<file path="src/rtl/load_store_unit.sv">
// Data-memory responder for the MEM stage: formats stores, runs one valid/ready bus
// transaction per access and returns extended load data. Optional: LSU_MISALIGN_TRAP_EN.
module load_store_unit #(
    parameter int ADDR_W = 32,
    parameter int DATA_W = 32
) (
    input  logic              clk,
    input  logic              rst,
    input  logic              memRead,
    input  logic              memWrite,
    input  logic [2:0]        funct3,
    input  logic [ADDR_W-1:0] addr,
    input  logic [DATA_W-1:0] storeData,
    output logic              stall,
    output logic              done,
    output logic [DATA_W-1:0] loadData,
    output logic              accessFault,
    output logic              busReqValid,
    input  logic              busReqReady,
    output logic              busWe,
    output logic [ADDR_W-1:0] busAddr,
    output logic [3:0]        busWstrb,
    output logic [DATA_W-1:0] busWdata,
    input  logic              busRspValid,
    input  logic [DATA_W-1:0] busRdata
);

    localparam logic [1:0] IDLE = 2'd0;
    localparam logic [1:0] REQ  = 2'd1;
    localparam logic [1:0] WAIT = 2'd2;
    localparam logic [1:0] DONE = 2'd3;

`ifdef LSU_MISALIGN_TRAP_EN
    localparam bit MISALIGN_TRAP = 1'b1;
`else
    localparam bit MISALIGN_TRAP = 1'b0;
`endif

    logic [1:0]        state;
    logic              req;
    logic              is_store;
    logic              legal;
    logic              misaligned;
    logic              fault;
    logic [1:0]        off;
    logic [3:0]        strb_fmt;
    logic [DATA_W-1:0] wdata_fmt;
    logic [1:0]        a_q;
    logic [2:0]        f3_q;
    logic              fault_q;
    logic [DATA_W-1:0] shifted;
    logic [DATA_W-1:0] extracted;

    // Request decode and store formatting for the access presented in IDLE.
    always_comb begin
        // NOTE: every combinational output gets a default first so no path can infer a latch.
        req        = memRead | memWrite;
        is_store   = memWrite;
        legal      = is_store ? (funct3 inside {3'b000, 3'b001, 3'b010})
                              : (funct3 inside {3'b000, 3'b001, 3'b010, 3'b100, 3'b101});
        misaligned = 1'b0;
        off        = addr[1:0];
        strb_fmt   = 4'b1111;
        wdata_fmt  = storeData;
        case (funct3[1:0])
            2'b00: begin
                strb_fmt  = 4'b0001 << off;
                wdata_fmt = {4{storeData[7:0]}};
            end
            2'b01: begin
                misaligned = addr[0];
                off        = {addr[1], 1'b0};
                strb_fmt   = 4'b0011 << off;
                wdata_fmt  = {2{storeData[15:0]}};
            end
            default: begin
                misaligned = |addr[1:0];
                off        = 2'b00;
            end
        endcase
        fault = ~legal | (MISALIGN_TRAP & misaligned);
    end

    // Load extraction from the latched offset and funct3.
    always_comb begin
        shifted = busRdata >> {a_q, 3'b000};
        case (f3_q)
            3'b000:  extracted = {{24{shifted[7]}}, shifted[7:0]};
            3'b001:  extracted = {{16{shifted[15]}}, shifted[15:0]};
            3'b100:  extracted = {24'b0, shifted[7:0]};
            3'b101:  extracted = {16'b0, shifted[15:0]};
            default: extracted = shifted;
        endcase
    end

    assign busReqValid = (state == REQ);
    assign done        = (state == DONE);
    assign accessFault = done & fault_q;
    assign stall       = req & ~done;

    always_ff @(posedge clk or posedge rst) begin
        // NOTE: datapath registers are reset too, so bus outputs and loadData read 0 after reset.
        if (rst) begin
            state    <= IDLE;
            a_q      <= 2'b00;
            f3_q     <= 3'b000;
            fault_q  <= 1'b0;
            busWe    <= 1'b0;
            busAddr  <= '0;
            busWstrb <= 4'b0000;
            busWdata <= '0;
            loadData <= '0;
        end else begin
            // NOTE: non-blocking assignments so every register samples pre-edge values.
            case (state)
                IDLE: if (req) begin
                    a_q      <= off;
                    f3_q     <= funct3;
                    fault_q  <= fault;
                    loadData <= '0;
                    if (fault) begin
                        state <= DONE;
                    end else begin
                        busWe    <= is_store;
                        busAddr  <= {addr[ADDR_W-1:2], 2'b00};
                        busWstrb <= is_store ? strb_fmt : 4'b0000;
                        busWdata <= is_store ? wdata_fmt : '0;
                        state    <= REQ;
                    end
                end
                REQ:  if (busReqReady) state <= WAIT;
                WAIT: if (busRspValid) begin
                    loadData <= busWe ? '0 : extracted;
                    state    <= DONE;
                end
                default: state <= IDLE;
            endcase
        end
    end

endmodule

</file>
<file path="config.mk">
export PLATFORM = ihp-sg13g2
export DESIGN_NAME = load_store_unit
export DESIGN_NICKNAME = d
export VERILOG_FILES = /design/src/rtl/load_store_unit.sv
export SDC_FILE = /design/constraint.sdc
export NUM_CORES = 1
export LEC_CHECK = 0
export BUFFER_PORTS_ARGS = -buffer_cell sg13g2_buf_2
export CORE_MARGIN = 18
export CORE_UTILIZATION = 30
export DETAILED_ROUTE_END_ITERATION = 12
export PLACE_DENSITY = 0.57
export SYNTH_ARGS = -nofsm -noshare
export SYNTH_HDL_FRONTEND = slang
export SYNTH_SLANG_ARGS = --single-unit
</file>
<file path="constraint.sdc">
create_clock -name clk -period 2.9 [get_ports clk]
set_input_delay 0.435 -clock clk [delete_from_list [all_inputs] [get_ports clk]]
set_output_delay 0.435 -clock clk [all_outputs]
set_load 0.005 [all_outputs]
</file>
# Yosys cells after proc, flatten, opt, wreduce, memory -nomap -nowiden
# Cells that the tools add are included.
# word_totals
regBits,107
output_inout_bits,105
word_cells,58
# op_classes
mux,16
bitwise_logic,5
n_eq_ne,14
reduce_logical,11
shift,3
# op_table
cell,n
two-way mux 32 bit,4
case mux 32 bit (2 select lines),2
case mux 32 bit (4 select lines),1
>> shifter 32 x 5 -> 32 bit,1
"== test 3 bit, second input constant",4
AND reduction 3 bit,3
two-way mux 2 bit,4
case mux 4 bit (2 select lines),1
"== test 3 x 1 -> 1 bit, second input constant",2
logical NOT 3 bit,2
case mux 2 bit (3 select lines),1
nonzero test 5 bit,1
"== test 2 x 1 -> 1 bit, second input constant",2
"== test 2 bit, second input constant",2
logical NOT 2 bit,2
two-way mux 4 bit,1
"!= test 2 bit, second input constant",2
case mux 2 bit (2 select lines),1
"<< shifter 1 x 2 -> 4 bit, first input constant",1
"<< shifter 2 x 2 -> 4 bit, first input constant",1
"== test 3 x 2 -> 1 bit, second input constant",1
nonzero test 3 bit,1
AND 1 bit,2
"!= test 2 x 1 -> 1 bit, second input constant",1
5 further kinds,6

# Logic depth before layout (Yosys ltp)
# Gate-level depths: netlist (run 1).
# logic_depth
word_depth,6
mapped_depth,7
depth_no_buf,4

# Least setup slack after synthesis (run 1)
# Ideal clock, no wire load.
# synth_path
path_kind,input to register
from,in memWrite
to,reg busAddr[10]
arrival_ns,1.180
slack_ns,1.599
t_required_ns,2.778
path_stages,6
path_cell_list,buf_8 -> a21o_1 -> a221oi_1 -> buf_8 -> buf_8 -> mux2_1
# synth_via
elab_chain_len,2
elab_cells_between_ends,3
# synth_lines
item,line_no,text
start: declaration,10,"input logic memWrite,"
OR 1 bit / two-way mux 1 bit (equally long branches),"57, 59",
AND reduction 3 bit (no line) (*),--,
end signal: assignment,125,"busAddr <= {addr[ADDR_W-1:2], 2'b00};"
end: declaration,21,"output logic [ADDR_W-1:0] busAddr,"
# Mark *: on every way between the ends. The rest lies on a longest branch, timed or not.
# A chain may end at the register's enable or synchronous reset.

# Worst setup path after layout (run 1)
# layout_path
from,reg a_q[0]
to,reg loadData[3]
# layout_via
elab_chain_len,5
# layout_lines
item,line_no,text
start: declaration,48,logic [1:0] a_q;
start signal: assignment,105,a_q <= 2'b00;
start signal: assignment,117,a_q <= off;
>> shifter 32 x 5 -> 32 bit,86,"shifted = busRdata >> {a_q, 3'b000};"
case mux 32 bit (4 select lines),87,case (f3_q)
two-way mux 32 bit,133,loadData <= busWe ? '0 : extracted;
two-way mux 32 bit,132,WAIT: if (busRspValid) begin
case mux 32 bit (2 select lines),115,case (state)
end signal: assignment,133,
end: declaration,16,"output logic [DATA_W-1:0] loadData,"
# No other way between the ends. The select of a mux whose other input is x is not followed.

==> flow_summary.json, run 1 <==
{
  "design.core.area_sq_um": 31890,
  "initialDrtViolationCount": 205,
  "area_growth_syn_to_fin_pct": 25.76,
  "timing_max_transition_violations_final": 0,
  "antenna_found_initial": 0,
  "clkTransAtPathRegs_ps": 30,
  "fp.dieW_um": 216.2,
  "pwr_density_cell_nw_per_um2": 501.3,
  "synth_seq_cells": 107,
  "worst-setup-path-type": "reg -> reg",
  "nets": 833,
  "die_height_um": 216.2,
  "well_tap_count": 0,
  "cp_cell_sequence": "buf_1 -> buf_1 -> buf_1 -> mux2_1 -> mux2_1 -> a22oi_1 -> inv_1",
  "outcome": "complete, but fails checks",
  "maxClockFrequency_mhz": 658.4,
  "leakage_nw": 1305,
  "final.fill_count": 2010,
  "crit_top_cell": "sg13g2_buf_1",
  "clkLatencyLatePin_ps": 310,
  "insertedDiodeCount": 0,
  "crit_fanout": 8,
  "max_slew.worst_pin.slew_ps": 444.0,
  "cts_buf_count": 17,
  "place_hpwl_um": 20230,
  "worst_hold_path_type": "reg -> reg",
  "netlist_area_sq_um": 9742,
  "avgRoutedWirePerCell_um": 33.13,
  "start_util_pct": 30.54,
  "final.setup.tns_ps": 0,
  "netlist_top_cells_count": "sg13g2_dfrbpq_1, sg13g2_mux2_1, sg13g2_o21ai_1",
  "vias_in_the_first_global_route": 4836,
  "netlist_top_cells_area": "sg13g2_dfrbpq_1, sg13g2_mux2_1, sg13g2_o21ai_1",
  "floorplan.io_pins": 210,
  "route.vias.total": 4262,
  "final_hold_viols": 0,
  "cts_repair_resize_count": 0,
  "synth_area_per_cell_sq_um": 20.17,
  "tritoncts_clock_tree": "done",
  "synth_largest_type_area_fraction_pct": 53.81,
  "worst_path_largest_cell_delay_ps": 260,
  "synth_ff_type": "sg13g2_dfrbpq_1",
  "grt.total_usage_pct": 6.895,
  "io_buffer_count": 207,
  "fin_worst_skew_ps": 11.05,
  "setup_violations_final": 0,
  "syn_inst": 483,
  "grt_setup_unrepaired": "false",
  "overflow": 0,
  "r2r_slack_ps": 1380,
  "worst_ep_arrival_time_ps": 1710,
  "cts.sink_count": 107,
  "critical-path-slowest-cell": "sg13g2_dfrbpq_1",
  "clock_tree.buffer_depth": 2,
  "crit_path_end_kind": "flop",
  "peakVddDrop_v": 0.006507,
  "die_area_sq_um": 46740,
  "clk_root_buffer_cell": "sg13g2_buf_8",
  "detail_route.vias_per_cell": 5.830,
  "worstPathRequired_ps": 3090,
  "post_cts_setup_bufs": 0,
  "synth_most_common_cell": "sg13g2_dfrbpq_1",
  "drv_fanout": 1,
  "finish.utilization_pct": 38.41,
  "min_period_ps": 1519,
  "element_type_at_the_critical_path_start": "flop",
  "share_of_cells_above_drive_strength_1_pct": 31.87,
  "worstPathBufferInverterCount": 4,
  "wire_length_of_the_first_global_routing_pass_um": 36170,
  "final_estimated_routing_congestion_in_global_placement": 0.5864,
  "post-route-drc-count": 0,
  "synth-seq-area-share_pct": 53.81,
  "yosysTopAreaCell": "sg13g2_dfrbpq_1",
  "yosysWarningCount": 1,
  "cts.hold.buffers_added": 0,
  "count_of_distinct_cell_types_in_the_synthesized_netlist": 32,
  "rows": 47,
  "layout_worst_path_cycle_share_pct": 52.38,
  "drv.max_cap_violation_count": 0,
  "htree_num_levels": 4,
  "drtAntennaViolNets": 0,
  "firstDrtPassIters": 4,
  "wl_um": 24220,
  "slew_headroom_pct": 82.29,
  "maximum_number_of_pins_on_one_net_before_global_route_repair": 17,
  "cpLargestDelayFamily": "buffers and inverters",
  "violations": "max-fanout violations"
}
logic make-up after synthesis:
kind of cell	after synthesis	share of synthesized area, %
mux	89	16.78
buf+inv	56	6.818
simple gates	124	11.29
flops	107	53.81
other cells	1	0.07451
compound gates	106	11.22
worst register-to-register path: stages (launching register included):
cell and delay (ps):
sg13g2_dfrbpq_1 260, sg13g2_buf_1 170, sg13g2_buf_1 220, sg13g2_buf_1 250, sg13g2_mux2_1 240, sg13g2_mux2_1 140, sg13g2_a22oi_1 90, sg13g2_inv_1 40
cells in the final DEF, fill, tap and decap left out, types with 2 or more instances in the layout:
master / synthesis / layout
sg13g2_buf_2: 6 / 210
sg13g2_dfrbpq_1: 107 / 107
sg13g2_mux2_1: 88 / 88
sg13g2_buf_1: 14 / 54
sg13g2_o21ai_1: 33 / 33
sg13g2_nand2_1: 30 / 30
sg13g2_nor2b_1: 28 / 28
sg13g2_a22oi_1: 26 / 26
sg13g2_a21oi_1: 25 / 25
sg13g2_inv_1: 17 / 22
sg13g2_and2_1: 22 / 22
sg13g2_nand2b_1: 21 / 21
sg13g2_a21o_1: 19 / 19
sg13g2_buf_16: 1 / 16
sg13g2_nor2_1: 6 / 6
sg13g2_or2_1: 5 / 5
sg13g2_a221oi_1: 2 / 2
sg13g2_nor3_1: 2 / 2
sg13g2_nand3_1: 2 / 2
sg13g2_tielo: 1 / 2
final timing paths:
path	from	to	depth (start not counted)
setup / recovery	a_q[0]	loadData[3]	7
hold / removal	loadData[12]	loadData[12]	2
setup reg to reg	a_q[0]	loadData[3]	7
hold reg to reg	loadData[12]	loadData[12]	2
max in group asynchronous	rst	busAddr[15]	6
min in group asynchronous	rst	state[0]	2
per-stage QoR:
step           setup slack, ps  total power, mW  area, sq um  hold WS [ps]  instances
6_report                  1381            6.141        12250         283.0        731
5_1_grt                   1261            6.455        12250         269.4        731
4_1_cts                   1368            6.215        12250         283.4        731
3_5_place_dp              1022            4.930        11470         280.8        709
3_3_place_gp              1148            4.894        11470         280.0        709
2_1_floorplan            418.6            4.191         9749         264.5        484
routing by layer:
layer	track usage, %	share of wire, %	wire length, um
Metal2	17.00	54	13140
Metal3	11.13	45	10820
Metal4	0.1027	1.1	261
Metal5	0	0	0
sequential cells by signal, indices dropped and copies added (netlist names):
register,count
busWdata,32
loadData,32
busAddr,30
busWstrb,4
f3_q,3
a_q,2
state,2
busWe,1
fault_q,1
power breakdown:
group	total [mW]	switching (mW)	internal, mW
Combinational	1.71	0.757	0.955
Sequential	3.17	0.255	2.91
Clock	1.26	0.429	0.831
Total	6.14	1.44	4.70
final cells by class:
cell class / instances / area [sq um] / area share, %
Clock buffer: 17 / 749.3 / 6.117
Multi-Input combinational cell: 319 / 3828 / 31.25
Timing Repair Buffer: 264 / 2297 / 18.75
Tie cell: 2 / 14.52 / 0.1185
Inverter: 17 / 92.53 / 0.7553
Clock inverter: 5 / 27.22 / 0.2222
Sequential cell: 107 / 5242 / 42.79
No activity file was read; power rests on OpenSTA's default activity.
==> inputs of run 2 (changes only) <==
- ABC_AREA: not set -> 1
- PLACE_DENSITY: 0.57 -> 0.59
- clock period: 2.9 -> 1.36 ns (I/O delays scaled with it)
==> run 2 against run 1 <==
- the flow still finishes with violations (max-fanout violations)
- first-iteration DRC count grew 2.4%
- via count grew 12%
- flip-flop and latch count is the same
- critical path depth is the same
- sequential share of layout area shrank 1.0 points
- synthesized cell count grew 27%
- core utilization grew 0.96 points
- routed wire length grew 2.0%
- design area grew 2.5%
- critical endpoint is now busAddr[23]
- highest routed layer unchanged
==> flow_summary.json, run 2 <==
{
  "outcome": "complete, but fails checks",
  "violations": "max-fanout violations",
  "clkPwrFrac_pct": 20.2,
  "crit_path_end_kind": "flop",
  "setup_violations_final": 0,
  "share_comb_of_total_power_pct": 29.1,
  "multi_input_gate_area_in_the_final_layout_sq_um": 3718,
  "share_of_cells_above_drive_strength_1_pct": 27.78,
  "hold-worst-slack_ps": 82.26,
  "power.sequential.fraction_pct": 50.8,
  "finish.utilization_pct": 39.37,
  "synth_seq_cells": 107,
  "design_power_total_mw": 13.27,
  "drtAntennaViolNets": 0,
  "count_of_distinct_cell_types_in_the_synthesized_netlist": 24,
  "cts.sink_count": 107,
  "post-route-drc-count": 0,
  "finish.instance_area_sq_um": 12560,
  "preCtsSetupSlack_ps": -18.95,
  "well_tap_count": 0,
  "most_frequent_standard_cell_in_the_layout_excluding_fill_and_tap_cells": "sg13g2_buf_2",
  "vias_in_the_first_global_route": 5211,
  "wl_um": 24700,
  "dp.cells": 860,
  "rows": 47,
  "leakage_nw": 1278,
  "start_util_pct": 30.48,
  "final_estimated_routing_congestion_in_global_placement": 0.5907,
  "dr_wl_metal3_um": 12700,
  "area_growth_syn_to_fin_pct": 29.20,
  "grt_setup_unrepaired": "false",
  "worst_ep_arrival_time_ps": 1400,
  "drv.max_cap_violation_count": 0,
  "wl_metal2_um": 11820,
  "cts_buf_count": 17,
  "worst-setup-path-type": "reg -> reg",
  "design.core.area_sq_um": 31890,
  "critical-path-slowest-cell": "sg13g2_buf_1",
  "nets": 984,
  "busiest_layer": "Metal2",
  "routed-wl-metal4_um": 180,
  "grtUsagemetal2_pct": 15.71,
  "grt.total_usage_pct": 7.126,
  "detail_route.vias_per_cell": 5.421,
  "firstDrtPassIters": 4,
  "cts.hold.buffers_added": 0,
  "fp.dieW_um": 216.0,
  "netlist_area_sq_um": 9720,
  "synth_most_common_cell": "sg13g2_nand2_1",
  "tritoncts_clock_tree": "done",
  "final.fill_count": 2045,
  "metal4_usage_pct": 0,
  "yosysTopAreaCell": "sg13g2_dfrbpq_1",
  "route.vias.total": 4781,
  "slew_headroom_pct": 88.05,
  "place_hpwl_um": 20860,
  "netlist_top_cells_area": "sg13g2_dfrbpq_1, sg13g2_nand2_1, sg13g2_o21ai_1",
  "layout.cells.non_filler": 882,
  "fin_worst_skew_ps": 5.882,
  "maxClockFrequency_mhz": 821.3,
  "power.internal_mw": 9.873,
  "worstPathBufferInverterCount": 3,
  "pwr_density_cell_nw_per_um2": 1057,
  "post_cts_setup_bufs": 0,
  "worst_path_largest_cell_delay_ps": 240,
  "crit_fanout": 8,
  "cp_cell_sequence": "nor2_2 -> inv_1 -> nor2_2 -> nand2_1 -> buf_1 -> buf_1 -> mux2_1",
  "synth_ff_type": "sg13g2_dfrbpq_1",
  "final_critical_path_setup_slack_ps": 142.4,
  "floorplan.io_pins": 210,
  "placed_area_sq_um": 11780,
  "element_type_at_the_critical_path_start": "flop",
  "layout_worst_path_cycle_share_pct": 89.53,
  "max_slew.worst_pin.slew_ps": 299.7,
  "cpLargestDelayFamily": "buffers and inverters",
  "wire_length_of_the_first_global_routing_pass_um": 36890,
  "antenna_found_initial": 0,
  "peakVddDrop_v": 0.03171,
  "initialDrtViolationCount": 210,
  "timing_max_transition_violations_final": 0,
  "netlist_top_cells_count": "sg13g2_nand2_1, sg13g2_dfrbpq_1, sg13g2_o21ai_1",
  "avgRoutedWirePerCell_um": 28.01,
  "io_buffer_count": 207,
  "synth_largest_type_area_fraction_pct": 53.93,
  "yosysWarningCount": 1,
  "overflow": 0,
  "clock_tree.buffer_depth": 2,
  "clk_root_buffer_cell": "sg13g2_buf_8",
  "maximum_number_of_pins_on_one_net_before_global_route_repair": 17,
  "synth-seq-area-share_pct": 53.93,
  "cts_repair_resize_count": 0,
  "r2r_slack_ps": 140,
  "final_hold_viols": 0,
  "worstPathRequired_ps": 1540,
  "layout.cells.most_common_list": "sg13g2_buf_2, sg13g2_nand2_1, sg13g2_dfrbpq_1, sg13g2_o21ai_1, sg13g2_buf_1",
  "synth_area_per_cell_sq_um": 15.83,
  "drv_fanout": 1,
  "final.setup.tns_ps": 0,
  "clkTransAtPathRegs_ps": 30,
  "clkLatencyLatePin_ps": 300,
  "syn_inst": 614,
  "sequential_standard_cell_area_sq_um": 5242,
  "min_period_ps": 1218,
  "insertedDiodeCount": 0,
  "grt_util_metal3_pct": 13.01,
  "netSwitchingFraction_pct": 25.60,
  "p_sw_mw": 3.397,
  "die_area_sq_um": 46650,
  "worst_hold_path_type": "in -> reg",
  "htree_num_levels": 4,
  "die_height_um": 216.0,
  "largestRegisters": "busWdata (32), loadData (32), busAddr (30)"
}
-- run 2: cell count changes after synthesis, sizes merged, moves of 9 or more --
cell / change
nor2: +9
a21o: -18
nand3: +26
inv: +43
mux2: -52
nor2b: -26
nand2: +133
and2: -15
a21oi: +14
a22oi: -25
o21ai: +54
-- run 2: power groups by stage --
stage	Clock [mW]	Combinational, mW	Sequential [mW]
global placement	0	3.88	6.80
CTS	2.74	3.93	6.77
global route	2.86	4.37	6.88
detailed placement	0	3.93	6.78
floorplan	0	2.26	6.68
finish	2.68	3.86	6.74
-- run 2: cell type report --
class,count,share of cell area [%]
clock buffers,17,5.967
inverters,60,2.673
flip-flops and latches,107,41.74
tie cells,2,0.1156
repair buffers,284,19.68
multi-input cells,407,29.61
clock inverters,5,0.2167
-- run 2: layer usage --
layer	vias to the layer above	share of wire [%]
Metal1	2593	-
Metal2	2149	48
Metal3	39	51
Metal4	0	0.73
Metal5	-	0
-- run 2: path summary, 6_finish.rpt --
kind                              startpoint      endpoint  cells past startpoint
worst min register to register  busWdata[21]  busWdata[21]                      2
worst min-delay path               funct3[2]       f3_q[2]                      3
min in group asynchronous                rst   busWdata[5]                      3
worst max-delay path                state[0]   busAddr[23]                      7
worst max register to register      state[0]   busAddr[23]                      7
max in group asynchronous                rst   busAddr[28]                      4
-- run 2: cell families after synthesis --
family                 synth area share (%)
other                               0.07467
DFF                                   53.93
muxes                                 6.720
AOI/OAI and AO/OA                     12.10
and+or+nand+nor                       19.43
buffers and inverters                 7.747
-- run 2: worst register-to-register path, stage delays in order, from the launching register on --
cell	delay (ps)
sg13g2_dfrbpq_1	230
sg13g2_nor2_2	60
sg13g2_inv_1	40
sg13g2_nor2_2	30
sg13g2_nand2_1	100
sg13g2_buf_1	190
sg13g2_buf_1	240
sg13g2_mux2_1	210
==> inputs of run 3 (changes only) <==
- BUFFER_PORTS_ARGS: -buffer_cell sg13g2_buf_2 -> not set
- CORE_UTILIZATION: 30 -> 56
- DONT_BUFFER_PORTS: not set -> 1
- PLACE_DENSITY: 0.59 -> 0.83
==> run 3 against run 2 <==
- the flow still finishes with violations (max-fanout violations)
- via count decreased by 4.0%
- highest routed layer is now Metal5
- flip-flop and latch count unchanged
- non-clock buffer count decreased by 172
- clock power decreased by 38%
- maximum frequency decreased by 2.2%
- combinational power decreased by 27%
- total power decreased by 13%
- worst setup slack got worse by 27 ps
- largest power group unchanged
- design area decreased by 13%
- register-to-register slack got worse by 30 ps
==> flow_summary.json, run 3 (synthesis results as in run 2) <==
{
  "outcome": "complete, but fails checks",
  "violations": "max-fanout violations",
  "multi_input_gate_area_in_the_final_layout_sq_um": 3721,
  "critical-path-slowest-cell": "sg13g2_dfrbpq_1",
  "fin_worst_skew_ps": 11.75,
  "clk_root_buffer_cell": "sg13g2_buf_4",
  "io_buffer_count": 0,
  "worst_ep_arrival_time_ps": 1450,
  "leakage_nw": 440.1,
  "most_frequent_standard_cell_in_the_layout_excluding_fill_and_tap_cells": "sg13g2_nand2_1",
  "overflow": 0,
  "dp.cells": 642,
  "cp_cell_sequence": "inv_1 -> nand2_1 -> nand3_1 -> nand3_1 -> buf_1 -> and2_1 -> o21ai_1",
  "area_growth_syn_to_fin_pct": 12.90,
  "worst_hold_path_type": "in -> reg",
  "grt.total_usage_pct": 10.96,
  "clkTransAtPathRegs_ps": 40,
  "slew_headroom_pct": 86.50,
  "htree_num_levels": 4,
  "tritoncts_clock_tree": "done",
  "fp.dieW_um": 167.7,
  "timing_max_transition_violations_final": 0,
  "hold-worst-slack_ps": 24.32,
  "detail_route.vias_per_cell": 6.468,
  "initialDrtViolationCount": 383,
  "min_period_ps": 1245,
  "worstPathBufferInverterCount": 2,
  "firstDrtPassIters": 5,
  "floorplan.io_pins": 210,
  "post-route-drc-count": 0,
  "layout_worst_path_cycle_share_pct": 91.55,
  "final_hold_viols": 0,
  "crit_top_cell": "sg13g2_nand3_1",
  "maximum_number_of_pins_on_one_net_before_global_route_repair": 31,
  "die_height_um": 167.7,
  "start_util_pct": 57.71,
  "well_tap_count": 0,
  "max_slew.worst_pin.slew_ps": 338.6,
  "insertedDiodeCount": 0,
  "post_cts_setup_bufs": 0,
  "layout.cells.most_common_list": "sg13g2_nand2_1, sg13g2_dfrbpq_1, sg13g2_o21ai_1, sg13g2_inv_1, sg13g2_buf_1",
  "crit_fanout": 8,
  "worst_path_largest_cell_delay_ps": 220,
  "vias_in_the_first_global_route": 4512,
  "maxClockFrequency_mhz": 803.2,
  "cts.sink_count": 107,
  "avgRoutedWirePerCell_um": 32.99,
  "antenna_found_initial": 0,
  "worst-setup-path-type": "reg -> reg",
  "setup_violations_final": 0,
  "grt_setup_unrepaired": "false",
  "peakVddDrop_v": 0.01034,
  "design.core.area_sq_um": 16840,
  "layout.cells.non_filler": 710,
  "die_area_sq_um": 28140,
  "crit_path_end_kind": "flop",
  "route.vias.total": 4592,
  "wire_length_of_the_first_global_routing_pass_um": 34270,
  "final.setup.tns_ps": 0,
  "drv.max_cap_violation_count": 0,
  "final.fill_count": 813,
  "drv_fanout": 1,
  "clkLatencyLatePin_ps": 340,
  "worstPathRequired_ps": 1560,
  "cpLargestDelayFamily": "simple AND/OR/NAND/NOR gates",
  "nets": 812,
  "final_estimated_routing_congestion_in_global_placement": 0.6330,
  "clock_tree.buffer_depth": 2,
  "share_of_cells_above_drive_strength_1_pct": 4.507,
  "rows": 34,
  "pwr_density_cell_nw_per_um2": 1047,
  "wl_um": 23420,
  "element_type_at_the_critical_path_start": "flop",
  "place_hpwl_um": 18040,
  "cts_buf_count": 17,
  "drtAntennaViolNets": 0,
  "largestRegisters": "busWdata (32), loadData (32), busAddr (30)",
  "sequential_standard_cell_area_sq_um": 5242
}
-- run 3: repair_timing --
| item | CTS | global route |
|---|---|---|
| resized for setup | 0 | 2 |
| endpoints found under the hold margin | 42 | 4 |
| hold buffers | 42 | 4 |
| setup endpoints to repair | 0 | 25 |
-- run 3: layer usage --
metal / vias to the layer above / GRT usage [%] / wire, um
Metal3: 167 / 16.40 / 9811
Metal5: - / 0 / 24
Metal2: 2166 / 28.18 / 12670
Metal1: 2255 / - / -
Metal4: 4 / 0.7797 / 916
-- run 3: worst paths after layout --
check / end / from / slack, ps / depth (start not counted)
max: loadData[8] / a_q[0] / 110 / 7
min reg2reg: fault_q / fault_q / 300 / 2
min in group asynchronous: busAddr[4] / rst / 80 / 1
min: busWdata[28] / storeData[12] / 20 / 2
max reg2reg: loadData[8] / a_q[0] / 110 / 7
max in group asynchronous: busWdata[3] / rst / 740 / 3
-- run 3: area by class of cell --
cell class                 instances  area share [%]
sequential                       107           47.77
multi-input combinational        407           33.91
timing repair buffer             112           11.31
clock buffer                      17           3.571
inverter                          60           3.059
clock inverter                     5          0.2480
tie                                2          0.1323
-- run 3: metrics by stage --
step	worst slack, ps	utilization, %	total power, mW	area [sq um]
after floorplan	11.45	-	8.941	9729
after global placement	148.4	58.18	9.584	9798
after detailed placement	75.69	58.18	9.721	9798
after CTS	72.56	64.74	11.45	10900
after global routing	10.61	65.16	12.07	10970
final	115.0	65.16	11.49	10970
-- run 3: report_power, final --
group	switching (mW)	total [mW]	internal, mW
clock	0.760	1.66	0.899
combinational	1.60	2.80	1.20
sequential	0.801	7.03	6.23
